$ cat src/rtl/rgu_spi_pkg.sv
// Shared types and defaults for the RGU SPI master: FSM state encoding,
// default parameters, command layout and the transfer-length clamp helper.
package rgu_spi_pkg;

  localparam int RGU_SPI_CLK_DIV_DEFAULT  = 2;
  localparam int RGU_SPI_MAX_BITS_DEFAULT = 32;
  localparam int RGU_SPI_LEN_W_DEFAULT    = $clog2(RGU_SPI_MAX_BITS_DEFAULT + 1);

  typedef enum logic [2:0] {
    IDLE,
    SETUP,
    SHIFT,
    HOLD,
    GAP
  } rgu_spi_state_e;

  // Command layout at the default widths.
  typedef struct packed {
    logic [2:0]                          cs;
    logic [RGU_SPI_LEN_W_DEFAULT-1:0]    len;
    logic [RGU_SPI_MAX_BITS_DEFAULT-1:0] data;
  } rgu_spi_cmd_t;

  function automatic int rgu_spi_clamp_len(input int len, input int max_bits);
    return (len > max_bits) ? max_bits : len;
  endfunction

endpackage

$ cat src/rtl/rgu_spi_clkgen.sv
// Half-period tick generator for the SPI serial clock.
// Counts CLK_DIV cycles while enabled and holds at zero while disabled.
module rgu_spi_clkgen #(
  parameter int CLK_DIV = 2
) (
  input  logic clk,
  input  logic rst_n,
  input  logic en,
  output logic half_tick
);

  localparam int CNT_W = (CLK_DIV > 1) ? $clog2(CLK_DIV) : 1;

  logic [CNT_W-1:0] cnt_q;
  logic [CNT_W-1:0] cnt_d;

  always_comb begin
    half_tick = en && (cnt_q == CNT_W'(CLK_DIV - 1));
    cnt_d     = cnt_q;
    if (!en || half_tick) begin
      cnt_d = '0;
    end else begin
      cnt_d = cnt_q + CNT_W'(1);
    end
  end

  always_ff @(posedge clk or negedge rst_n) begin
    if (!rst_n) begin
      cnt_q <= '0;
    end else begin
      cnt_q <= cnt_d;
    end
  end

endmodule

$ cat src/rtl/rgu_spi_master.sv
// Mode-0 SPI master with eight active-low chip selects and a valid/ready command port.
// Optional feature macro RGU_SPI_LOOPBACK_EN: receive path samples the internal mosi register.
module rgu_spi_master
  import rgu_spi_pkg::*;
#(
  parameter int CLK_DIV  = RGU_SPI_CLK_DIV_DEFAULT,
  parameter int MAX_BITS = RGU_SPI_MAX_BITS_DEFAULT,
  parameter int LEN_W    = $clog2(MAX_BITS + 1)
) (
  input  logic                clk,
  input  logic                rst_n,
  input  logic                cmd_valid,
  output logic                cmd_ready,
  input  logic [2:0]          cmd_cs,
  input  logic [LEN_W-1:0]    cmd_len,
  input  logic [MAX_BITS-1:0] cmd_data,
  output logic                rsp_valid,
  output logic [MAX_BITS-1:0] rsp_data,
  output logic                busy,
  output logic                sclk,
  output logic [7:0]          cs_n,
  output logic                mosi,
  input  logic                miso
);

  rgu_spi_state_e state_q, state_d;

  logic [LEN_W-1:0]    n_q, n_d;
  logic [LEN_W-1:0]    bit_cnt_q, bit_cnt_d;
  logic [MAX_BITS-1:0] tx_q, tx_d;
  logic [MAX_BITS-1:0] rx_q, rx_d;
  logic [MAX_BITS-1:0] rsp_data_q, rsp_data_d;
  logic                rsp_valid_q, rsp_valid_d;
  logic                sclk_q, sclk_d;
  logic [7:0]          cs_n_q, cs_n_d;
  logic                mosi_q, mosi_d;
  logic                zero_len_q, zero_len_d;

  logic                half_tick;
  logic                clk_en;
  logic                sample_bit;
  logic [LEN_W-1:0]    cmd_n;
  logic [MAX_BITS-1:0] tx_aligned;

  assign clk_en = (state_q != IDLE);

  rgu_spi_clkgen #(
    .CLK_DIV (CLK_DIV)
  ) u_clkgen (
    .clk       (clk),
    .rst_n     (rst_n),
    .en        (clk_en),
    .half_tick (half_tick)
  );

`ifdef RGU_SPI_LOOPBACK_EN
  assign sample_bit = mosi_q;
`else
  assign sample_bit = miso;
`endif

  // Left-align the transmit word so the first bit always sits in the MSB.
  always_comb begin
    cmd_n      = LEN_W'(rgu_spi_clamp_len(int'(cmd_len), MAX_BITS));
    tx_aligned = cmd_data << (LEN_W'(MAX_BITS) - cmd_n);
  end

  always_comb begin
    state_d     = state_q;
    n_d         = n_q;
    bit_cnt_d   = bit_cnt_q;
    tx_d        = tx_q;
    rx_d        = rx_q;
    rsp_data_d  = rsp_data_q;
    rsp_valid_d = 1'b0;
    sclk_d      = sclk_q;
    cs_n_d      = cs_n_q;
    mosi_d      = mosi_q;
    zero_len_d  = zero_len_q;

    unique case (state_q)
      IDLE: begin
        if (cmd_valid) begin
          n_d       = cmd_n;
          bit_cnt_d = '0;
          rx_d      = '0;
          if (cmd_n == '0) begin
            // Zero-length command: answer immediately without touching the bus.
            rsp_valid_d = 1'b1;
            rsp_data_d  = '0;
            zero_len_d  = 1'b1;
            state_d     = GAP;
          end else begin
            cs_n_d     = ~(8'd1 << cmd_cs);
            mosi_d     = tx_aligned[MAX_BITS-1];
            tx_d       = tx_aligned << 1;
            zero_len_d = 1'b0;
            state_d    = SETUP;
          end
        end
      end

      SETUP: begin
        if (half_tick) begin
          sclk_d  = 1'b1;
          rx_d    = {rx_q[MAX_BITS-2:0], sample_bit};
          state_d = SHIFT;
        end
      end

      SHIFT: begin
        if (half_tick) begin
          if (sclk_q) begin
            sclk_d = 1'b0;
            if (bit_cnt_q == n_q - LEN_W'(1)) begin
              mosi_d  = 1'b0;
              state_d = HOLD;
            end else begin
              mosi_d    = tx_q[MAX_BITS-1];
              tx_d      = tx_q << 1;
              bit_cnt_d = bit_cnt_q + LEN_W'(1);
            end
          end else begin
            sclk_d = 1'b1;
            rx_d   = {rx_q[MAX_BITS-2:0], sample_bit};
          end
        end
      end

      HOLD: begin
        if (half_tick) begin
          cs_n_d      = 8'hff;
          rsp_valid_d = 1'b1;
          rsp_data_d  = rx_q;
          state_d     = GAP;
        end
      end

      GAP: begin
        if (half_tick || zero_len_q) begin
          zero_len_d = 1'b0;
          state_d    = IDLE;
        end
      end

      default: begin
        state_d = IDLE;
      end
    endcase
  end

  always_ff @(posedge clk or negedge rst_n) begin
    if (!rst_n) begin
      state_q     <= IDLE;
      n_q         <= '0;
      bit_cnt_q   <= '0;
      tx_q        <= '0;
      rx_q        <= '0;
      rsp_data_q  <= '0;
      rsp_valid_q <= 1'b0;
      sclk_q      <= 1'b0;
      cs_n_q      <= 8'hff;
      mosi_q      <= 1'b0;
      zero_len_q  <= 1'b0;
    end else begin
      state_q     <= state_d;
      n_q         <= n_d;
      bit_cnt_q   <= bit_cnt_d;
      tx_q        <= tx_d;
      rx_q        <= rx_d;
      rsp_data_q  <= rsp_data_d;
      rsp_valid_q <= rsp_valid_d;
      sclk_q      <= sclk_d;
      cs_n_q      <= cs_n_d;
      mosi_q      <= mosi_d;
      zero_len_q  <= zero_len_d;
    end
  end

  assign cmd_ready = (state_q == IDLE);
  assign busy      = (state_q != IDLE);
  assign rsp_valid = rsp_valid_q;
  assign rsp_data  = rsp_data_q;
  assign sclk      = sclk_q;
  assign cs_n      = cs_n_q;
  assign mosi      = mosi_q;

endmodule

$ cat config.mk
export PLATFORM = ihp-sg13g2
export DESIGN_NAME = rgu_spi_master
export DESIGN_NICKNAME = d
export VERILOG_FILES = /design/src/rtl/rgu_spi_pkg.sv /design/src/rtl/rgu_spi_clkgen.sv /design/src/rtl/rgu_spi_master.sv
export SDC_FILE = /design/constraint.sdc
export NUM_CORES = 1
export LEC_CHECK = 0
export ABC_AREA = 1
export BUFFER_PORTS_ARGS = -buffer_cell sg13g2_buf_2
export CAP_MARGIN = 20
export CORE_MARGIN = 30
export CORE_UTILIZATION = 54
export DETAILED_ROUTE_END_ITERATION = 10
export PLACE_DENSITY = 0.79
export SKIP_CTS_REPAIR_TIMING = 1
export SYNTH_ARGS = -nofsm -noshare
export SYNTH_HDL_FRONTEND = slang
export SYNTH_SLANG_ARGS = --single-unit
$ cat constraint.sdc
create_clock -name clk -period 1.2 [get_ports clk]
set_input_delay 0.12 -clock clk [delete_from_list [all_inputs] [get_ports clk]]
set_output_delay 0.12 -clock clk [all_outputs]
set_load 0.05 [all_outputs]
==> run summary, run 1 <==
====================================================================================================
Max-fanout violation count ............................................................            1
Placeable core region ................................................................. 0.0244 sq mm
Fin crit share ........................................................................         1.30
Max-slew headroom .....................................................................        0.882
Area occupied by multi-input gates .................................................... 0.00628 sq mm
Result of the run ..................................................................... finished, violations left
Clock buffer count from CTS ...........................................................           49
Area of the mapped netlist ............................................................ 0.0134 sq mm
Vias after detailed routing ...........................................................         8474
Top FF cell, synth .................................................................... sg13g2_dfrbpq_1
Share of the synthesized area in the top cell type ....................................        0.448
Start-to-end type of the worst setup path .............................................   reg -> reg
Measured slew at the worst slew-check pin .............................................     0.295 ns
Area occupied by registers ............................................................ 0.00603 sq mm
Part of the total power dissipated in sequential elements .............................        0.321
Standard cell area after detailed placement ........................................... 0.0157 sq mm
Number of antenna violations at the first check in global routing .....................            0
Clock root buffer master .............................................................. sg13g2_buf_8
Via count of the first global-routing pass ............................................         7514
Endpoint class of the critical path ...................................................     register
Depth of the CTS H-tree ...............................................................            5
Combinational Power Share .............................................................        0.431
Count of input and output buffers .....................................................           89
Critical path arrival .................................................................      1.79 ns
Post-detail-place hpwl ................................................................ 22300 microns
Syn nets ..............................................................................         1054
Pin count of the biggest net entering global routing ..................................           17
Final count of pins violating max slew ................................................            0
Power density of the placed cells ..................................................... 1240 mW/mm^2
CTS tree ..............................................................................         done
Clock network power share .............................................................        0.248
Final Hold Slack ......................................................................    0.0163 ns
Syn. warnings .........................................................................            1
Setup Total Neg Slack .................................................................    -22.83 ns
Total I/O pin count ...................................................................           90
Count of final hold-check violations ..................................................            0
Final core area utilization ...........................................................        0.754
Switching Power .......................................................................      7130 uW
Average vias per placed instance ......................................................         6.28
Fin Clk Skew ..........................................................................    0.0108 ns
Detailed-router iteration count before antenna repair .................................            5
Fraction of final layout cells with drive strength greater than 1 .....................        0.224
Floorplan die height ..................................................................  218 microns
Unrepaired setup endpoints after global routing .......................................         true
Cell taking the most area after synthesis ............................................. sg13g2_dfrbpq_1
DRC violation count after routing .....................................................            0
Fraction of the yosys area taken by sequential cells ..................................        0.448
Worst path setup slack after routing ..................................................    -0.359 ns
Number of fill cells in the layout ....................................................          985
Final Routed Wirelength ............................................................... 37400 microns
Number of synthesized register bits ...................................................          123
Class of the tightest hold or removal check ...........................................  in -> async
Diode insertion count for antenna repair ..............................................            0
Synth cell types ......................................................................           31
Gr usage total ........................................................................       0.0858
Count of nets left with antenna violations after detail routing .......................            0
Startpoint class of the critical path .................................................     register
GPL Wtd Cong ..........................................................................        0.536
Die Footprint ......................................................................... 0.0474 sq mm
Leakage power figure ..................................................................     0.553 uW
Violations in the final reports ....................................................... max-fanout violations, negative setup slack
Maximum clock frequency ...............................................................    0.641 GHz
Total power ...........................................................................     22900 uW
Average wire per standard cell ........................................................ 27.7 microns
Cell types with the largest area share after synthesis ................................ sg13g2_dfrbpq_1 (45%), sg13g2_nand2_1 (21%), sg13g2_nand3_1 (8.8%)
Final non-filler cell area ............................................................ 0.0184 sq mm
Tap cells .............................................................................            0
Std cell rows .........................................................................           41
Global-route wire length before repair ................................................ 48800 microns
Clock period minus worst slack ........................................................      1.56 ns
Number of maximum-capacitance constraint violations ...................................            0
Clock latency on the worst-skew pair ..................................................      0.37 ns
Starting Density ......................................................................        0.551
Violation count after the first detailed-routing iteration ............................          755
Commonest cells post-synth ............................................................ sg13g2_nand2_1 (384), sg13g2_nand3_1 (131), sg13g2_dfrbpq_1 (123)
Clk sinks .............................................................................          123
Average cell area after synthesis .....................................................   13.3 sq um
Leading cell type by number of instances after synthesis .............................. sg13g2_nand2_1
Required time of the critical path ....................................................      1.43 ns
Final setup violating endpoints .......................................................          114
Crit-path max FO ......................................................................            8
Horizontal die dimension ..............................................................  218 microns
Nets ..................................................................................         1391
Internal power consumption ............................................................     15800 uW
Global-route congestion overflow total ................................................            0
Switching fraction of total power .....................................................        0.311
Max clock buf depth ...................................................................            3
Synth-to-Final Area Change ............................................................        36.8%
Post-synthesis instance total .........................................................         1009
Worst voltage drop across the vdd grid ................................................     29800 uV
Clock-pin slew reported for the worst setup and hold paths after clock tree synthesis .      0.03 ns
====================================================================================================
logic make-up (layout without fill, tap and decap cells):
| group | after synthesis | count (layout) | share of synthesized area |
|---|---|---|---|
| AO/OA/AOI/OAI | 143 | 143 | 0.0989 |
| XOR/XNOR | 9 | 9 | 0.00972 |
| buffers and inverters | 144 | 485 | 0.0969 |
| flip-flops | 123 | 123 | 0.448 |
| AND/OR/NAND/NOR | 590 | 590 | 0.346 |
critical path, cell delays in order (launching register included):
cell and delay (ns):
sg13g2_dfrbpq_2 0.20, sg13g2_nor2_2 0.09, sg13g2_buf_1 0.10, sg13g2_xnor2_1 0.12, sg13g2_xnor2_1 0.10, sg13g2_nor2b_1 0.10
sg13g2_nand2_1 0.08, sg13g2_nor2_2 0.09, sg13g2_nand2_2 0.06, sg13g2_nand3_1 0.05, sg13g2_buf_4 0.12, sg13g2_buf_16 0.10
sg13g2_inv_16 0.04, sg13g2_buf_16 0.07, sg13g2_nand2_2 0.03, sg13g2_nand2_1 0.07
registers in the layout (all words and copies together) (netlist names):
| signal | flops |
|---|---|
| u_clkgen.cnt_q | 1 |
| rx_q | 32 |
| cs_n | 8 |
| bit_cnt_q | 6 |
| state_q | 3 |
| tx_q | 31 |
| sclk | 1 |
| rsp_valid | 1 |
| mosi | 1 |
| zero_len_q | 1 |
| rsp_data | 32 |
| n_q | 6 |
per-stage QoR:
| stage | std cells | worst slack (ns) |
|---|---|---|
| after global placement | 1257 | -0.213 |
| final | 1350 | -0.359 |
| after CTS | 1314 | -0.308 |
| after global routing | 1350 | -0.451 |
| after detailed placement | 1259 | -0.248 |
| after floorplan | 1009 | -0.130 |
area by class of cell:
| cell class | instances | area share |
|---|---|---|
| multi-input cells | 742 | 0.341 |
| clock buffers | 50 | 0.0821 |
| repair buffers | 349 | 0.220 |
| clock inverters | 5 | 0.00148 |
| inverters | 81 | 0.0272 |
| flip-flops and latches | 123 | 0.328 |
worst paths after layout:
path / start / endpoint / slack [ns] / cells after the start
worst max register to register: n_q[1] / tx_q[16] / -0.36 / 15
worst min-delay path: rst_n / tx_q[12] / 0.02 / 1
max in group asynchronous: rst_n / rsp_data[30] / 0.65 / 3
min in group clk: cmd_cs[2] / cs_n[1] / 0.04 / 4
worst min register to register: tx_q[25] / tx_q[25] / 0.29 / 2
worst max-delay path: n_q[1] / tx_q[16] / -0.36 / 15
layout by cell type (no fill, tap or decap), types with 3 or more instances in the layout:
cell	synthesis	routed
sg13g2_nand2b_1	6	5
sg13g2_nand2_2	6	37
sg13g2_a22oi_1	13	13
sg13g2_dfrbpq_1	123	120
sg13g2_and2_1	6	6
sg13g2_o21ai_1	109	109
sg13g2_nor2_2	5	9
sg13g2_buf_2	16	127
sg13g2_nand3_1	131	131
sg13g2_nand4_1	12	12
sg13g2_buf_8	14	70
sg13g2_buf_4	9	12
sg13g2_buf_16	1	31
sg13g2_xnor2_1	7	7
sg13g2_nand2_1	384	353
sg13g2_nor2b_1	6	6
sg13g2_buf_1	22	156
sg13g2_inv_1	75	78
sg13g2_a21oi_1	19	17
sg13g2_dlygate4sd3_1	0	3
sg13g2_inv_2	3	4
sg13g2_dfrbpq_2	0	3
sg13g2_nor2_1	26	22
power by group through the flow:
stage                     clock network [uW]  registers (uW)  logic (uW)
after detailed placement                   0            7320        6270
after global placement                     0            7310        6100
final                                   5670            7360        9870
after floorplan                            0            7590        3760
after CTS                               5570            7300        6450
after global routing                    5870            7420       10400
metal layers:
metal,vias to the layer above,wire length [microns],global-route usage
Metal5,-,48,0
Metal4,8,4050,0.00209
Metal3,560,13800,0.126
Metal2,3854,19500,0.227
Metal1,4052,-,-
No activity file was read; power rests on OpenSTA's default activity.
==> inputs of run 2 (changes only) <==
--- a/config.mk
+++ b/config.mk
@@ -9,9 +9,10 @@
 export BUFFER_PORTS_ARGS = -buffer_cell sg13g2_buf_2
 export CAP_MARGIN = 20
 export CORE_MARGIN = 30
-export CORE_UTILIZATION = 54
+export CORE_UTILIZATION = 51
 export DETAILED_ROUTE_END_ITERATION = 10
-export PLACE_DENSITY = 0.79
+export PLACE_DENSITY = 0.86
+export RECOVER_POWER = 50
 export SKIP_CTS_REPAIR_TIMING = 1
 export SYNTH_ARGS = -nofsm -noshare
 export SYNTH_HDL_FRONTEND = slang
==> run summary, run 2 (synthesized netlist as in run 1, its figures left out) <==
====================================================================================================
Result of the run ..................................................................... finished, violations left
Violations in the final reports ....................................................... max-fanout violations, negative setup slack
Class of the tightest hold or removal check ...........................................    in -> reg
Max-fanout violation count ............................................................            1
Clock-pin slew reported for the worst setup and hold paths after clock tree synthesis .      0.03 ns
Average wire per standard cell ........................................................ 28.9 microns
Post-detail-place hpwl ................................................................ 23300 microns
Fin cells .............................................................................         1370
Number of fill cells in the layout ....................................................         1082
Leakage power figure ..................................................................     0.632 uW
Endpoint class of the critical path ...................................................     register
Start-to-end type of the worst setup path .............................................   reg -> reg
Via count of the first global-routing pass ............................................         7646
Fraction of final layout cells with drive strength greater than 1 .....................        0.226
Clk sinks .............................................................................          123
Power density of the placed cells ..................................................... 1250 mW/mm^2
Layer with the highest usage ..........................................................       Metal2
Gr usage total ........................................................................       0.0856
Clock root buffer master .............................................................. sg13g2_buf_8
Std cell rows .........................................................................           42
Global-route wire length before repair ................................................ 49700 microns
Crit-path max FO ......................................................................            4
Worst voltage drop across the vdd grid ................................................     21300 uV
Metal4 track utilization from global routing ..........................................      0.00187
Nets ..................................................................................         1410
Critical path arrival .................................................................      1.88 ns
Total I/O pin count ...................................................................           90
Worst path setup slack after routing ..................................................    -0.463 ns
Count of final hold-check violations ..................................................            0
Tap cells .............................................................................            0
Placeable core region ................................................................. 0.0257 sq mm
Final core area utilization ...........................................................        0.718
Clock latency on the worst-skew pair ..................................................      0.38 ns
Detailed-router iteration count before antenna repair .................................            5
Final count of pins violating max slew ................................................            0
Synth-to-Final Area Change ............................................................        37.1%
Count of nets left with antenna violations after detail routing .......................            0
Starting Density ......................................................................        0.524
Commonest non-fill, non-tap cell in the layout ........................................ sg13g2_nand2_1
Total power ...........................................................................     23100 uW
Measured slew at the worst slew-check pin .............................................     0.369 ns
Setup Total Neg Slack .................................................................    -21.16 ns
Die Footprint ......................................................................... 0.0495 sq mm
Required time of the critical path ....................................................      1.42 ns
GR Util Metal2 ........................................................................        0.226
GPL Wtd Cong ..........................................................................        0.526
Maximum clock frequency ...............................................................    0.601 GHz
GR Layer Usage Metal3 .................................................................        0.125
CTS tree ..............................................................................         done
Floorplan die height ..................................................................  222 microns
Global-route congestion overflow total ................................................            0
Average vias per placed instance ......................................................         6.36
Horizontal die dimension ..............................................................  222 microns
Final setup violating endpoints .......................................................          116
Leading cell types in the layout, fill and taps excluded .............................. sg13g2_nand2_1 (349), sg13g2_buf_1 (176), sg13g2_buf_2 (136), sg13g2_nand3_1 (131), sg13g2_dfrbpq_1 (119)
Max clock buf depth ...................................................................            3
Number of antenna violations at the first check in global routing .....................            0
Number of maximum-capacitance constraint violations ...................................            0
Diode insertion count for antenna repair ..............................................            0
Max-slew headroom .....................................................................        0.853
Count of input and output buffers .....................................................           89
Depth of the CTS H-tree ...............................................................            5
Final Routed Wirelength ............................................................... 39600 microns
Violation count after the first detailed-routing iteration ............................          900
Pin count of the biggest net entering global routing ..................................           17
Fin crit share ........................................................................         1.39
Number of placed instances with taps included .........................................         1259
DRC violation count after routing .....................................................            0
Unrepaired setup endpoints after global routing .......................................         true
Vias after detailed routing ...........................................................         8718
Startpoint class of the critical path .................................................     register
Clock buffer count from CTS ...........................................................           49
Fin Clk Skew ..........................................................................    0.0217 ns
Clock period minus worst slack ........................................................      1.66 ns
Final Hold Slack ......................................................................    0.0489 ns
====================================================================================================
## run 2: cell types whose count changed in the layout (fill, tap and decap cells not counted), moves of 3 or more
cell | previous run | this run
sg13g2_buf_1 | 156 | 176
sg13g2_buf_2 | 127 | 136
sg13g2_buf_4 | 12 | 8
sg13g2_buf_8 | 70 | 66
sg13g2_nand2_1 | 353 | 349
sg13g2_nand2_2 | 37 | 41
sg13g2_nor2_1 | 22 | 19
sg13g2_nor2_2 | 9 | 12
## run 2: final timing paths
kind                       startpoint    endpoint  slack [ns]  cells after the start
setup / recovery               n_q[1]  state_q[1]       -0.46                     11
hold / removal             cmd_len[4]      n_q[4]        0.05                      4
setup reg to reg               n_q[1]  state_q[1]       -0.46                     11
hold reg to reg              tx_q[10]    tx_q[10]        0.29                      2
max in group asynchronous       rst_n    rx_q[16]        0.63                      3
min in group asynchronous       rst_n    rx_q[18]        0.20                      2
## run 2: cell type report
type	instances	area, sq um	share of cell area
clock inverters	5	27.2	0.00148
inverters	81	486	0.0264
repair buffers	368	4080	0.221
flip-flops and latches	123	6030	0.327
multi-input cells	742	6290	0.341
clock buffers	51	1520	0.0824
## run 2: worst max-delay path: stages (launching register included)
cell and delay [ns]:
sg13g2_dfrbpq_2 0.19, sg13g2_nor2_2 0.10, sg13g2_nand4_1 0.12, sg13g2_buf_2 0.11, sg13g2_buf_1 0.08, sg13g2_a21o_1 0.12, sg13g2_nand2_1 0.05, sg13g2_nor2_2 0.05
sg13g2_buf_1 0.09, sg13g2_o21ai_1 0.32, sg13g2_nand2_1 0.19, sg13g2_o21ai_1 0.09
## run 2: layer usage
metal | vias to the layer above | routed length (microns)
Metal1 | 4085 | -
Metal2 | 4020 | 20600
Metal3 | 607 | 14600
Metal4 | 6 | 4350
Metal5 | - | 9
## run 2: per-stage QoR
stage | cell area, sq um | setup WS [ns]
global route | 18400 | -0.510
CTS | 17300 | -0.360
finish | 18400 | -0.463
global placement | 15700 | -0.228
floorplan | 13500 | -0.130
detailed placement | 15700 | -0.319
## run 2: power breakdown
group / switching (uW) / internal (uW) / total [uW]
Sequential: 420 / 6970 / 7390
Combinational: 5140 / 4800 / 9930
Clock: 1780 / 3980 / 5760
==> inputs of run 3 (changes only) <==
--- a/config.mk
+++ b/config.mk
@@ -5,7 +5,6 @@
 export SDC_FILE = /design/constraint.sdc
 export NUM_CORES = 1
 export LEC_CHECK = 0
-export ABC_AREA = 1
 export BUFFER_PORTS_ARGS = -buffer_cell sg13g2_buf_2
 export CAP_MARGIN = 20
 export CORE_MARGIN = 30
==> run summary, run 3 <==
====================================================================================================
Class of the tightest hold or removal check ...........................................  in -> async
Maximum clock frequency ...............................................................    0.614 GHz
Count of nets left with antenna violations after detail routing .......................            0
Crit-path max FO ......................................................................            5
Fraction of the yosys area taken by sequential cells ..................................        0.421
Horizontal die dimension ..............................................................  228 microns
Syn nets ..............................................................................         1005
Diode insertion count for antenna repair ..............................................            0
Biggest cell delay along the critical path ............................................      0.20 ns
Layer with the highest usage ..........................................................       Metal2
Synth cell types ......................................................................           36
Violation count after the first detailed-routing iteration ............................          903
Crit-path leading delay family ........................................................ simple AND/OR/NAND/NOR gates
Tap cells .............................................................................            0
Final non-filler cell area ............................................................ 0.0195 sq mm
Commonest non-fill, non-tap cell in the layout ........................................ sg13g2_buf_1
Critical path arrival .................................................................      1.86 ns
Average cell area after synthesis .....................................................   14.9 sq um
Gr usage total ........................................................................       0.0911
Average wire per standard cell ........................................................ 32.9 microns
Slowest stage cell on the critical path ............................................... sg13g2_nor4_2
Depth of the CTS H-tree ...............................................................            5
Final Routed Wirelength ............................................................... 43700 microns
Average vias per placed instance ......................................................         7.08
Max clock buf depth ...................................................................            3
Fraction of final layout cells with drive strength greater than 1 .....................        0.223
Result of the run ..................................................................... finished, violations left
Final setup violating endpoints .......................................................          121
Number of antenna violations at the first check in global routing .....................            0
CTS tree ..............................................................................         done
Syn. warnings .........................................................................            1
Worst path setup slack after routing ..................................................    -0.430 ns
Nets ..................................................................................         1373
Synth-to-Final Area Change ............................................................        36.2%
Clock period minus worst slack ........................................................      1.63 ns
Area of the mapped netlist ............................................................ 0.0143 sq mm
Standard cell area after detailed placement ........................................... 0.0169 sq mm
GPL Wtd Cong ..........................................................................        0.575
Cell types with the largest area share after synthesis ................................ sg13g2_dfrbpq_1 (42%), sg13g2_nand2_1 (6.5%), sg13g2_o21ai_1 (6.3%)
Final count of pins violating max slew ................................................            0
Leakage power figure ..................................................................     0.711 uW
Startpoint class of the critical path .................................................     register
Pin count of the biggest net entering global routing ..................................           17
Leading cell type by number of instances after synthesis .............................. sg13g2_nand2_1
Max-fanout violation count ............................................................            1
Total power ...........................................................................     23200 uW
Clk sinks .............................................................................          123
Vias after detailed routing ...........................................................         9424
Fin crit share ........................................................................         1.36
Global-route wire length before repair ................................................ 55500 microns
Number of maximum-capacitance constraint violations ...................................            0
Violations in the final reports ....................................................... max-fanout violations, negative setup slack
Via count of the first global-routing pass ............................................         8252
Number of fill cells in the layout ....................................................         1156
Post-synthesis instance total .........................................................          960
Top FF cell, synth .................................................................... sg13g2_dfrbpq_1
Power density of the placed cells ..................................................... 1190 mW/mm^2
Number of synthesized register bits ...................................................          123
Std cell rows .........................................................................           44
GR Util Metal2 ........................................................................        0.232
Starting Density ......................................................................        0.515
Placeable core region ................................................................. 0.0278 sq mm
Share of the synthesized area in the top cell type ....................................        0.421
Leading cell types in the layout, fill and taps excluded .............................. sg13g2_buf_1 (211), sg13g2_buf_2 (128), sg13g2_dfrbpq_1 (121), sg13g2_nand2_1 (109), sg13g2_o21ai_1 (99)
Setup slack after placement ...........................................................    -0.379 ns
Global-route congestion overflow total ................................................            0
Measured slew at the worst slew-check pin .............................................     0.321 ns
Required time of the critical path ....................................................      1.43 ns
Clock buffer count from CTS ...........................................................           49
DRC violation count after routing .....................................................            0
GR Layer Usage Metal3 .................................................................        0.137
Floorplan die height ..................................................................  228 microns
Most frequent cell on the critical path ............................................... sg13g2_buf_1
Clock latency on the worst-skew pair ..................................................      0.37 ns
Metal4 track utilization from global routing ..........................................      0.00602
Count of input and output buffers .....................................................           89
Fin Clk Skew ..........................................................................    0.0126 ns
Endpoint class of the critical path ...................................................     register
Commonest cells post-synth ............................................................ sg13g2_nand2_1 (128), sg13g2_dfrbpq_1 (123), sg13g2_o21ai_1 (99)
Max-slew headroom .....................................................................        0.872
Detailed-router iteration count before antenna repair .................................            5
Clock root buffer master .............................................................. sg13g2_buf_8
Start-to-end type of the worst setup path .............................................   reg -> reg
Count of final hold-check violations ..................................................            0
Ordered list of cells on the worst path ............................................... nor4_2, buf_1, buf_1, nor3_1, a221oi_1, or4_1, nand2b_2, buf_2, buf_1, a21oi_1, a22oi_1
Clock-pin slew reported for the worst setup and hold paths after clock tree synthesis .      0.03 ns
Cell taking the most area after synthesis ............................................. sg13g2_dfrbpq_1
Total I/O pin count ...................................................................           90
Worst voltage drop across the vdd grid ................................................     27000 uV
Die Footprint ......................................................................... 0.0518 sq mm
Sum of buffers and inverters on the critical path .....................................            4
Unrepaired setup endpoints after global routing .......................................         true
Post-detail-place hpwl ................................................................ 27600 microns
====================================================================================================
==> run 3: cell count changes after synthesis, moves of 15 or more <==
cell,change
sg13g2_mux2_1,+43
sg13g2_a21oi_1,+20
sg13g2_nand3_1,-103
sg13g2_a22oi_1,+68
sg13g2_buf_2,+19
sg13g2_nor2_1,+33
sg13g2_a221oi_1,+20
sg13g2_nand2_1,-256
sg13g2_nor3_1,+16
sg13g2_nand2b_1,+15
==> run 3: worst register-to-register path, stage delays in order (launching register included) <==
cell and delay [ns]:
sg13g2_dfrbpq_2 0.18, sg13g2_nor4_2 0.20, sg13g2_buf_1 0.12, sg13g2_buf_1 0.08
sg13g2_nor3_1 0.04, sg13g2_a221oi_1 0.12, sg13g2_or4_1 0.19, sg13g2_nand2b_2 0.12
sg13g2_buf_2 0.14, sg13g2_buf_1 0.10, sg13g2_a21oi_1 0.10, sg13g2_a22oi_1 0.10
==> run 3: logic make-up (layout without fill, tap and decap cells) <==
kind of cell | Yosys count | in the layout | synth area share
AOI/OAI and AO/OA | 255 | 255 | 0.184
xor gates and xnor gates | 15 | 15 | 0.0152
buffers and inverters | 175 | 546 | 0.0997
DFF | 123 | 123 | 0.421
muxes | 51 | 51 | 0.0758
and+or+nand+nor | 341 | 341 | 0.204
==> run 3: final timing paths <==
path,endpoint,slack (ns),startpoint,cells after the start
max in group asynchronous,tx_q[31],0.48,rst_n,3
min in group clk,tx_q[17],0.14,cmd_data[0],5
min,tx_q[7],0.14,rst_n,1
max reg2reg,tx_q[16],-0.43,n_q[0],11
max,tx_q[16],-0.43,n_q[0],11
min reg2reg,tx_q[4],0.29,tx_q[4],2
==> run 3: final cells by class <==
class | count | area [sq um] | share of cell area
inverter | 85 | 479 | 0.0246
clock buffer | 49 | 1500 | 0.0772
sequential | 123 | 6030 | 0.309
clock inverter | 5 | 27.2 | 0.00140
timing repair buffer | 407 | 4420 | 0.227
multi-input combinational | 662 | 7030 | 0.361
==> run 3: routing by layer <==
| metal | wire length [microns] | share of wire | up-vias |
|---|---|---|---|
| Metal5 | 28 | 0.00064 | - |
| Metal4 | 6290 | 0.14 | 3 |
| Metal3 | 17300 | 0.40 | 782 |
| Metal2 | 20100 | 0.46 | 4458 |
| Metal1 | - | - | 4181 |
==> run 3: where the power goes <==
| group | internal [uW] | switching [uW] | total (uW) |
|---|---|---|---|
| sequential | 7620 | 712 | 8330 |
| clock | 3960 | 1730 | 5690 |
| combinational | 4020 | 5140 | 9160 |
| total | 15600 | 7580 | 23200 |
==> run 3: through the flow <==
step | hold WS (ns) | cells | setup TNS [ns] | utilization
after floorplan | 0.217 | 960 | -5.66 | -
after global placement | 0.273 | 1255 | -18.85 | 0.608
after detailed placement | 0.281 | 1255 | -23.94 | 0.608
after CTS | -0.0996 | 1309 | -19.00 | 0.663
after global routing | 0.160 | 1331 | -34.34 | 0.701
final | 0.135 | 1331 | -27.32 | 0.701
